<file path="config.mk">
export PLATFORM = ihp-sg13g2
export DESIGN_NAME = frame_stack
export DESIGN_NICKNAME = d
export VERILOG_FILES = /design/src/rtl/frame_stack_pkg.sv /design/src/rtl/frame_stack_ram.sv /design/src/rtl/frame_stack.sv
export SDC_FILE = /design/constraint.sdc
export NUM_CORES = 2
export LEC_CHECK = 0
export BUFFER_PORTS_ARGS = -buffer_cell sg13g2_buf_2
export CAP_MARGIN = 20
export CELL_PAD_IN_SITES_DETAIL_PLACEMENT = 1
export CELL_PAD_IN_SITES_GLOBAL_PLACEMENT = 1
export CORE_AREA = 35 35 479 570
export DETAILED_ROUTE_END_ITERATION = 8
export DIE_AREA = 0 0 514 605
export GPL_ROUTABILITY_DRIVEN = 0
export PLACE_DENSITY = 0.87
export SETUP_SLACK_MARGIN = 0.3
export SLEW_MARGIN = 25
export SYNTH_ARGS = -nofsm -noshare
export SYNTH_HDL_FRONTEND = slang
export SYNTH_SLANG_ARGS = --single-unit
</file>
<file path="constraint.sdc">
create_clock -name clk -period 2.1 [get_ports clk]
set_input_delay 0.525 -clock clk [delete_from_list [all_inputs] [get_ports clk]]
set_output_delay 0.525 -clock clk [all_outputs]
set_load 0.01 [all_outputs]
</file>
<file path="src/rtl/frame_stack_pkg.sv">
// Shared definitions for the frame stack: frame layout, position codes
// and FSM state encoding.
package frame_stack_pkg;

  localparam int unsigned POS_W   = 5;
  localparam int unsigned FIELD_W = 8;
  localparam int unsigned FRAME_W = POS_W + 4 * FIELD_W;  // 37

  // Field offsets inside a packed frame {position, i, z, k, l}
  localparam int unsigned OFF_L   = 0;
  localparam int unsigned OFF_K   = 8;
  localparam int unsigned OFF_Z   = 16;
  localparam int unsigned OFF_I   = 24;
  localparam int unsigned OFF_POS = 32;

  // Resume-position codes shared with the ex stage
  typedef enum logic [POS_W-1:0] {
    POS_NONE        = 5'd0,
    POS_A_INSERTION = 5'd1,
    POS_C_INSERTION = 5'd2,
    POS_G_INSERTION = 5'd3,
    POS_T_INSERTION = 5'd4,
    POS_A_DELETION  = 5'd5,
    POS_C_DELETION  = 5'd6,
    POS_G_DELETION  = 5'd7,
    POS_T_DELETION  = 5'd8
  } pos_t;

  typedef enum logic [2:0] {
    S_IDLE   = 3'd0,
    S_ISSUE  = 3'd1,
    S_SETTLE = 3'd2,
    S_DONE   = 3'd3,
    S_ERR    = 3'd4
  } state_t;

  function automatic logic [FRAME_W-1:0] pack_frame(
    input logic [POS_W-1:0]   pos,
    input logic [FIELD_W-1:0] i,
    input logic [FIELD_W-1:0] z,
    input logic [FIELD_W-1:0] k,
    input logic [FIELD_W-1:0] l
  );
    return {pos, i, z, k, l};
  endfunction

endpackage

</file>
<file path="src/rtl/frame_stack_ram.sv">
// DEPTH x FRAME_W register file: one full-frame write port, one
// position-only write port and a registered top-of-stack read port.
module frame_ram
  import frame_stack_pkg::*;
#(
  parameter int unsigned DEPTH = 32,
  parameter int unsigned AW    = (DEPTH > 1) ? $clog2(DEPTH) : 1
) (
  input  logic               clk,
  input  logic               rst,
  input  logic               i_we,
  input  logic [AW-1:0]      i_waddr,
  input  logic [FRAME_W-1:0] i_wdata,
  input  logic               i_pwe,
  input  logic [AW-1:0]      i_paddr,
  input  logic [POS_W-1:0]   i_pdata,
  input  logic               i_rd_en,
  input  logic [AW-1:0]      i_raddr,
  output logic [FRAME_W-1:0] o_rdata
);

  logic [FRAME_W-1:0] r_mem [DEPTH];
  logic [FRAME_W-1:0] r_rdata;

  // Storage writes; the two ports never target the same entry
  always_ff @(posedge clk) begin
    if (i_we)
      r_mem[i_waddr] <= i_wdata;
    if (i_pwe)
      r_mem[i_paddr][OFF_POS +: POS_W] <= i_pdata;
  end

  // Registered read; a same-cycle full write is forwarded so a freshly
  // loaded root frame is visible one cycle after it is written
  always_ff @(posedge clk) begin
    if (rst)
      r_rdata <= '0;
    else if (i_rd_en)
      r_rdata <= (i_we && (i_waddr == i_raddr)) ? i_wdata : r_mem[i_raddr];
  end

  assign o_rdata = r_rdata;

endmodule

</file>
<file path="src/rtl/frame_stack.sv">
// Recursion frame stack downstream of the ex stage.
// Optional hit capture is built when FRAME_STACK_HIT_EN is defined.
module frame_stack
  import frame_stack_pkg::*;
#(
  parameter int unsigned DEPTH = 32,
  parameter int unsigned PW    = $clog2(DEPTH + 1)
) (
  input  logic          clk,
  input  logic          rst,
  input  logic          start,
  input  logic [7:0]    i0,
  input  logic [7:0]    z0,
  input  logic [7:0]    k0,
  input  logic [7:0]    l0,
  input  logic          res_valid,
  input  logic          new_call,
  input  logic [7:0]    i_new,
  input  logic [7:0]    z_new,
  input  logic [7:0]    k_new,
  input  logic [7:0]    l_new,
  input  logic          en_new_position,
  input  logic [4:0]    new_position,
  input  logic          over_1,
  input  logic          over_2,
  input  logic          finish,
  input  logic [7:0]    current_k,
  input  logic [7:0]    current_l,
  output logic          frame_valid,
  output logic [4:0]    top_position,
  output logic [7:0]    top_i,
  output logic [7:0]    top_z,
  output logic [7:0]    top_k,
  output logic [7:0]    top_l,
  output logic [PW-1:0] depth,
  output logic          done,
  output logic          err,
  output logic          hit_valid,
  output logic [7:0]    hit_k,
  output logic [7:0]    hit_l,
  output logic [7:0]    hit_count
);

  localparam int unsigned AW = (DEPTH > 1) ? $clog2(DEPTH) : 1;

  state_t        r_state;
  logic [PW-1:0] r_depth;
  logic          r_frame_valid;
  logic          r_done;
  logic          r_err;

  logic          w_start;
  logic          w_accept;
  logic          w_pop;
  logic          w_full;
  logic          w_push;
  logic          w_rewrite;
  logic [PW-1:0] w_depth_m1;
  logic [AW-1:0] w_top_idx;
  logic          w_we;
  logic [AW-1:0] w_waddr;
  logic [FRAME_W-1:0] w_wdata;
  logic          w_rd_en;
  logic [AW-1:0] w_raddr;
  logic [FRAME_W-1:0] w_rdata;

  assign w_depth_m1 = r_depth - PW'(1);
  assign w_top_idx  = w_depth_m1[AW-1:0];
  assign w_full     = (r_depth == PW'(DEPTH));
  assign w_pop      = over_2 | over_1 | finish;

  // Decode the accepted command into storage write/read strobes
  always_comb begin
    w_start   = start && ((r_state == S_IDLE) || (r_state == S_DONE) ||
                          (r_state == S_ERR));
    w_accept  = (r_state == S_ISSUE) && res_valid;
    w_push    = w_accept && !w_pop && new_call && !w_full;
    // With new_call the top rewrite rides along with the push; a refused
    // push leaves the whole stack untouched, rewrite included.
    w_rewrite = w_accept && !w_pop && (new_call ? !w_full : en_new_position);
    w_we      = w_start || w_push;
    w_waddr   = w_start ? '0 : r_depth[AW-1:0];
    w_wdata   = w_start ? pack_frame(POS_NONE, i0, z0, k0, l0)
                        : pack_frame(POS_NONE, i_new, z_new, k_new, l_new);
    w_rd_en   = w_start || (r_state == S_SETTLE);
    w_raddr   = w_start ? '0 : w_top_idx;
  end

  frame_ram #(
    .DEPTH (DEPTH),
    .AW    (AW)
  ) u_frame_ram (
    .clk     (clk),
    .rst     (rst),
    .i_we    (w_we),
    .i_waddr (w_waddr),
    .i_wdata (w_wdata),
    .i_pwe   (w_rewrite),
    .i_paddr (w_top_idx),
    .i_pdata (new_position),
    .i_rd_en (w_rd_en),
    .i_raddr (w_raddr),
    .o_rdata (w_rdata)
  );

`ifdef FRAME_STACK_HIT_EN
  logic       r_hit_valid;
  logic [7:0] r_hit_k;
  logic [7:0] r_hit_l;
  logic [7:0] r_hit_count;
`else
  logic w_unused_hit;
  assign w_unused_hit = ^{current_k, current_l};
`endif

  // Control FSM: depth tracking, status flags and hit capture
  always_ff @(posedge clk) begin
    if (rst) begin
      r_state       <= S_IDLE;
      r_depth       <= '0;
      r_frame_valid <= 1'b0;
      r_done        <= 1'b0;
      r_err         <= 1'b0;
`ifdef FRAME_STACK_HIT_EN
      r_hit_valid   <= 1'b0;
      r_hit_k       <= '0;
      r_hit_l       <= '0;
      r_hit_count   <= '0;
`endif
    end else begin
`ifdef FRAME_STACK_HIT_EN
      r_hit_valid <= 1'b0;
`endif
      case (r_state)
        S_IDLE, S_DONE, S_ERR: begin
          if (start) begin
            r_state       <= S_ISSUE;
            r_depth       <= PW'(1);
            r_frame_valid <= 1'b1;
            r_done        <= 1'b0;
            r_err         <= 1'b0;
`ifdef FRAME_STACK_HIT_EN
            r_hit_count   <= '0;
`endif
          end
        end
        S_ISSUE: begin
          if (res_valid) begin
            r_frame_valid <= 1'b0;
            if (w_pop) begin
`ifdef FRAME_STACK_HIT_EN
              if (over_2) begin
                r_hit_valid <= 1'b1;
                r_hit_k     <= current_k;
                r_hit_l     <= current_l;
                if (r_hit_count != 8'hFF)
                  r_hit_count <= r_hit_count + 8'd1;
              end
`endif
              r_depth <= w_depth_m1;
              if (r_depth == PW'(1)) begin
                r_state <= S_DONE;
                r_done  <= 1'b1;
              end else begin
                r_state <= S_SETTLE;
              end
            end else if (new_call && w_full) begin
              r_state <= S_ERR;
              r_err   <= 1'b1;
            end else begin
              if (new_call)
                r_depth <= r_depth + PW'(1);
              r_state <= S_SETTLE;
            end
          end
        end
        S_SETTLE: begin
          r_state       <= S_ISSUE;
          r_frame_valid <= 1'b1;
        end
        default: begin
          r_state       <= S_IDLE;
          r_frame_valid <= 1'b0;
        end
      endcase
    end
  end

  assign frame_valid  = r_frame_valid;
  assign depth        = r_depth;
  assign done         = r_done;
  assign err          = r_err;
  assign top_position = w_rdata[OFF_POS +: POS_W];
  assign top_i        = w_rdata[OFF_I +: FIELD_W];
  assign top_z        = w_rdata[OFF_Z +: FIELD_W];
  assign top_k        = w_rdata[OFF_K +: FIELD_W];
  assign top_l        = w_rdata[OFF_L +: FIELD_W];

`ifdef FRAME_STACK_HIT_EN
  assign hit_valid = r_hit_valid;
  assign hit_k     = r_hit_k;
  assign hit_l     = r_hit_l;
  assign hit_count = r_hit_count;
`else
  assign hit_valid = 1'b0;
  assign hit_k     = '0;
  assign hit_l     = '0;
  assign hit_count = '0;
`endif

endmodule

</file>
# [Word-level counts from Yosys, hierarchy flattened]
# Memories as Yosys holds them, arrays and structs flattened. A register that Yosys moved wholly into a read port is not among the register bits.
# Index checks and enable logic that the tools add are counted.
[word_totals] elab_cells=76 output_inout_bits=71 regBits=12 inputBits=94 mem_bits_rw=1184 memories=1
[classes] add_sub_neg=2 n_reduce_logical=20 n_eq_ne=14 n_bitwise=2 muxes=32
[memory_table] name="u_frame_ram.r_mem" words=32 width=37 rd=1 rd_clocked_by_memory_dff=1 write_ports=2 line="frame_stack_ram.sv:22" source="logic [FRAME_W-1:0] r_mem [DEPTH];"
[op_table] op="32-bit 2-to-1 mux" n=1
[op_table] op="6-bit 2-to-1 mux" n=5
[op_table] op="1-bit 2-to-1 mux" n=15
[op_table] op="5-bit AND reduction" n=3
[op_table] op="3-bit 2-to-1 mux" n=4
[op_table] op="6-bit one-hot mux with 2 select lines" n=1
[op_table] op="5-bit 2-to-1 mux" n=2
[op_table] op="3-bit one-hot mux with 3 select lines" n=1
[op_table] op="2-bit != test (second input constant)" n=4
[op_table] op="1-bit logical AND" n=7
[op_table] op="6-bit by 1-bit adder with 6-bit output (second input constant)" n=1
[op_table] op="3-bit by 2-bit equality test with 1-bit output (second input constant)" n=2
[op_table] op="6-bit by 1-bit equality test with 1-bit output (second input constant)" n=1
[op_table] op="6-bit equality test (second input constant)" n=1
[op_table] op="3-bit != test (second input constant)" n=2
[op_table] op="6-bit by 1-bit subtractor with 6-bit output (second input constant)" n=1
[op_table] op="1-bit logical OR" n=4
[op_table] op="2-bit by 1-bit != test with 1-bit output (second input constant)" n=2
[op_table] op="1-bit one-hot mux with 2 select lines" n=2
[op_table] op="3-bit by 1-bit equality test with 1-bit output (second input constant)" n=1
[op_table] op="3-bit equality test (second input constant)" n=1
[op_table] op="3-bit logical NOT" n=1
[op_table] op="1-bit one-hot mux with 3 select lines" n=1
[op_table] op="3-bit OR reduction" n=1
[op_table] op="other kinds (4)" n=6

# [Longest topological paths before layout]
[logic_depth] word_depth=9 ltp_mapped=13

# [Cells and area by module]
# Synthesis repeated with hierarchy kept, for this count alone.
[hier_totals] hier_cells=4278 hier_area_um2=111128.0
[modules_own_cells] mod="frame_ram" area_per_inst_um2=108524.4 instances=1 cells_per_inst=4084 seq_area_each_um2=59815.3
[modules_own_cells] mod="frame_stack" area_per_inst_um2=2603.6 instances=1 cells_per_inst=194 seq_area_each_um2=587.9

# [Least setup slack after synthesis]
# No wires, ideal clock.
[synth_path] path_kind="in2reg" from="input start" to="register u_frame_ram.r_rdata[10] (netlist: u_frame_ram.o_rdata[10]), read port of u_frame_ram.r_mem" slack_ns=0.360 t_required_ns=1.962 stages=11 t_arrival_ns=1.602 cell_sequence="buf_2 -> and2_1 -> buf_4 -> a221oi_1 -> buf_2 -> buf_8 -> buf_2 -> a22oi_1 -> a221oi_1 -> o21ai_1 -> a221oi_1"
[synth_between] elab_chain_len=2 elab_cells_between_ends=3 classes_between="mux: 1; reduce/logical: 2"
[synth_rtl] element="start: declaration" line="frame_stack.sv:11" source="input logic start,"
[synth_rtl] element="1-bit logical AND *" line="frame_stack.sv:74" source="w_start = start && ((r_state == S_IDLE) || (r_state == S_DONE) ||"
[synth_rtl] element="5-bit 2-to-1 mux or 1-bit logical OR (tied branches)" line="frame_stack.sv:86, frame_stack.sv:85"
[synth_rtl] element="end: declaration" line="frame_stack_ram.sv:23" source="logic [FRAME_W-1:0] r_rdata;"
# Every way passes the cells marked *; elsewhere a longest branch is shown, timed or not.
# A chain may end at the register's enable or synchronous reset.

# [Worst setup path after layout]
[layout_path] from="register r_depth[2] (netlist: depth[2])" to="register u_frame_ram.r_rdata[35] (netlist: u_frame_ram.o_rdata[35]), read port of u_frame_ram.r_mem"
[layout_between] elab_chain_len=2
[layout_rtl] element="start: declaration" line="frame_stack.sv:47" source="logic [PW-1:0] r_depth;"
[layout_rtl] element="start signal: assignment" line="frame_stack.sv:160" source="r_depth <= w_depth_m1;"
[layout_rtl] element="start signal: assignment" line="frame_stack.sv:172" source="r_depth <= r_depth + PW'(1);"
[layout_rtl] element="6-bit by 1-bit subtractor with 6-bit output" line="frame_stack.sv:67" source="assign w_depth_m1 = r_depth - PW'(1);"
[layout_rtl] element="5-bit 2-to-1 mux" line="frame_stack.sv:86" source="w_raddr = w_start ? '0 : w_top_idx;"
# No other way between the ends.

==> impl_metrics.csv <==
group,metric,value,unit
logic_synthesis,synth.top_cells.by_count,"dfrbpq_1, nor2_1, a21oi_1, o21ai_1, mux2_1",
clocking,numCtsBuffers,204,
die,die_area,0.311,mm²
finish,drive_gt1_share,25.4,%
setup_path,cp_slowest_cell,"a221oi_1",
grt,grt_first_pass_wirelength,571000,µm
setup_path,worstPathArrival,2.43,ns
logic_synthesis,yosysMostFrequentCell,"dfrbpq_1",
sta,skew,0.0232,ns
power_and_ir_drop,power_density,416,mW/mm²
clocking,path_clk_slew,0.03,ns
finish,fill_cells,13900,
logic_synthesis,synth_top_area_share,54.8,%
setup_path,path_class,"flop to flop",
logic_synthesis,synthFlopType,"dfrbpq_1",
place,dp_hpwl,232000,µm
grt,grt-ovfl-total,0,
route,drtIter0Drc,9531,
logic_synthesis,synth_mux_area_share,6.52,%
sta,drv_fanout,1,
logic_synthesis,synth_cells,6346,
finish,layout.nets,8857,
logic_synthesis,synth_xor_area_share,0.105,%
run_status,status,"complete, but fails checks",
route,num_vias,70600,
route,drt_first_pass_iters,5,
logic_synthesis,yosysWarningCount,1,
finish,final_util,66.0,%
logic_synthesis,synth_compound_area_share,16.5,%
logic_synthesis,syn_area,0.110,mm²
die,die_h,605,µm
run_status,violations,"fanout limit, setup timing",
sta,fin_crit,2.12,ns
die,initial_core_util,47.0,%
clocking,clockBufferDepth,4,
sta,rsz0062_at_grt,"yes",
logic_synthesis,synth-seq-cells,1233,
route,post_drt_wl_per_cell,57.6,µm
job,cap_violations,0,
logic_synthesis,syn_avg_cell_area,17.4,µm²
sta,worst_hold_slack,0.288,ns
die,ios,165,
route,routed_wirelength,505000,µm
logic_synthesis,yosysSeqAreaShare,54.8,%
logic_synthesis,synth-simple-area-share,15.0,%
grt,grt_usage,16.2,%
sta,max_freq,472,MHz
grt,first_global_vias,61100,
die,core,0.235,mm²
setup_path,required,2.41,ns
sta,relSlewSlack,83.4,%
die,fp-row-count,140,
clocking,clk_latency,0.46,ns
setup_path,start_kind,"flop",
sta,setup_viol,3,
place,post-place-ws,-0.329,ns
route,ant_nets,0,
clocking,cts_max_level,5,
power_and_ir_drop,ir_drop,0.0124,V
logic_synthesis,yosysTopAreaCell,"dfrbpq_1",
logic_synthesis,ys_top_cells_by_area,"dfrbpq_1, a21oi_1, nor2_1, mux2_1, o21ai_1",
route,routed_via_density,8.05,
clocking,clock-sinks,1233,
setup_path,endpoint_kind,"flop",
place,portBuffers,123,
clocking,cts_root_buffer,"buf_16",
sta,worst_pin_slew,0.417,ns
logic_synthesis,synth_cell_types,37,
clocking,cts_tree,"done",
grt,grt_max_degree,17,
sta,finalCritPeriodShare,101,%
setup_path,cp_max_fo,8,
die,die_x,514,µm
sta,slew_violations,0,
setup_path,crit_chain,"buf_8 > buf_8 > buf_1 > buf_2 > nand2b_1 > o21ai_1 > a22oi_1 > and3_1 > a221oi_1 > a221oi_1",
die,taps,0,
finish,antennaDiodeCount,0,
sta,hold_violations,0,
min_path,hold_class,"flop to flop",
setup_path,cpPeakStageDelay,0.26,ns
finish,area_delta_synth_final,40.5,%
route,drc,0,
power_and_ir_drop,leakage,5320,nW
grt,antenna_found_initial,0,
sta,fin_ws,-0.0197,ns
clocking,ctsHoldBuffers,0,
logic_synthesis,synth_comb_area_leader,"compound AO/OA/AOI/OAI gates",
## final cells by class
| class | count | area, µm² | share of cell area, % |
|---|---|---|---|
| Sequential cell | 1233 | 60400 | 39.0 |
| Multi-Input combinational cell | 4308 | 45800 | 29.6 |
| Timing Repair Buffer | 1710 | 29800 | 19.2 |
| Clock buffer | 210 | 9530 | 6.15 |
| Tie cell | 1258 | 9130 | 5.89 |
| Inverter | 48 | 270 | 0.174 |
| Clock inverter | 1 | 5.44 | 0.00351 |
## registers in the layout (all words and copies together) (netlist names)
name                 cells
u_frame_ram.r_mem     1184
u_frame_ram.o_rdata     37
err                      1
r_state                  3
done                     1
depth                    6
frame_valid              1
## critical path: cells and delay by family (launching register included)
family / cells / cell delay [ns]
AOI/OAI and AO/OA: 4 / 0.76
buffers and inverters: 4 / 0.65
DFF: 1 / 0.25
and+or+nand+nor: 2 / 0.29
## timing repair
action	4_1_cts	5_1_grt
endpoints found under the setup margin	1162	965
gates resized for setup	278	1632
setup buffers	67	284
pin swaps	72	196
## logic make-up (layout without fill, tap and decap cells)
| kind of cell | count (synthesis) | count (layout) |
|---|---|---|
| flip-flops | 1233 | 1233 |
| buffers and inverters | 803 | 1969 |
| multiplexers | 394 | 394 |
| AND/OR/NAND/NOR | 2059 | 2059 |
| other | 2 | 1258 |
| AO/OA/AOI/OAI | 1847 | 1847 |
| XOR/XNOR | 8 | 8 |
## stage by stage
step | total power, mW | instance area [µm²] | instances | setup TNS (ns)
floorplan | 36.1 | 119000 | 7602 | 0
global placement | 38.4 | 128000 | 8204 | -16.62
detailed placement | 38.6 | 128000 | 8206 | -67.83
CTS | 61.5 | 140000 | 8484 | 0
global route | 65.0 | 155000 | 8768 | -1.70
finish | 64.5 | 155000 | 8768 | -0.0413
## layout by cell type, fill, tap and decap left out, types with 347 or more instances in the layout
| cell | count |
|---|---|
| a21oi_1 | 621 |
| buf_1 | 539 |
| buf_16 | 467 |
| buf_2 | 403 |
| buf_8 | 347 |
| dfrbpq_1 | 1226 |
| mux2_1 | 392 |
| nor2_1 | 625 |
| nor2_2 | 385 |
| o21ai_1 | 585 |
| tiehi | 1233 |
## worst paths after layout
| check | start | endpoint | slack, ns | cells after the start |
|---|---|---|---|---|
| setup / recovery | depth[2] | u_frame_ram.o_rdata[35] | -0.02 | 10 |
| hold / removal | err | err | 0.29 | 2 |
| hold reg to reg | err | err | 0.29 | 2 |
| setup reg to reg | depth[2] | u_frame_ram.o_rdata[35] | -0.02 | 10 |
## where the power goes
| group | switching [mW] | total [mW] | internal, mW |
|---|---|---|---|
| clock | 8.99 | 23.6 | 14.6 |
| combinational | 5.29 | 8.15 | 2.86 |
| sequential | 0.344 | 32.8 | 32.4 |
| total | 14.6 | 64.5 | 49.9 |
## layer usage
layer   vias to the layer above  global-route usage [%]  wire length [µm]
Metal1                    26300                       -                 -
Metal2                    35300                    41.2            220000
Metal3                     8599                    21.2            180000
Metal4                      302                    4.66            104000
Metal5                        -                  0.0356              1480
Power figures use the tool's default switching activity.
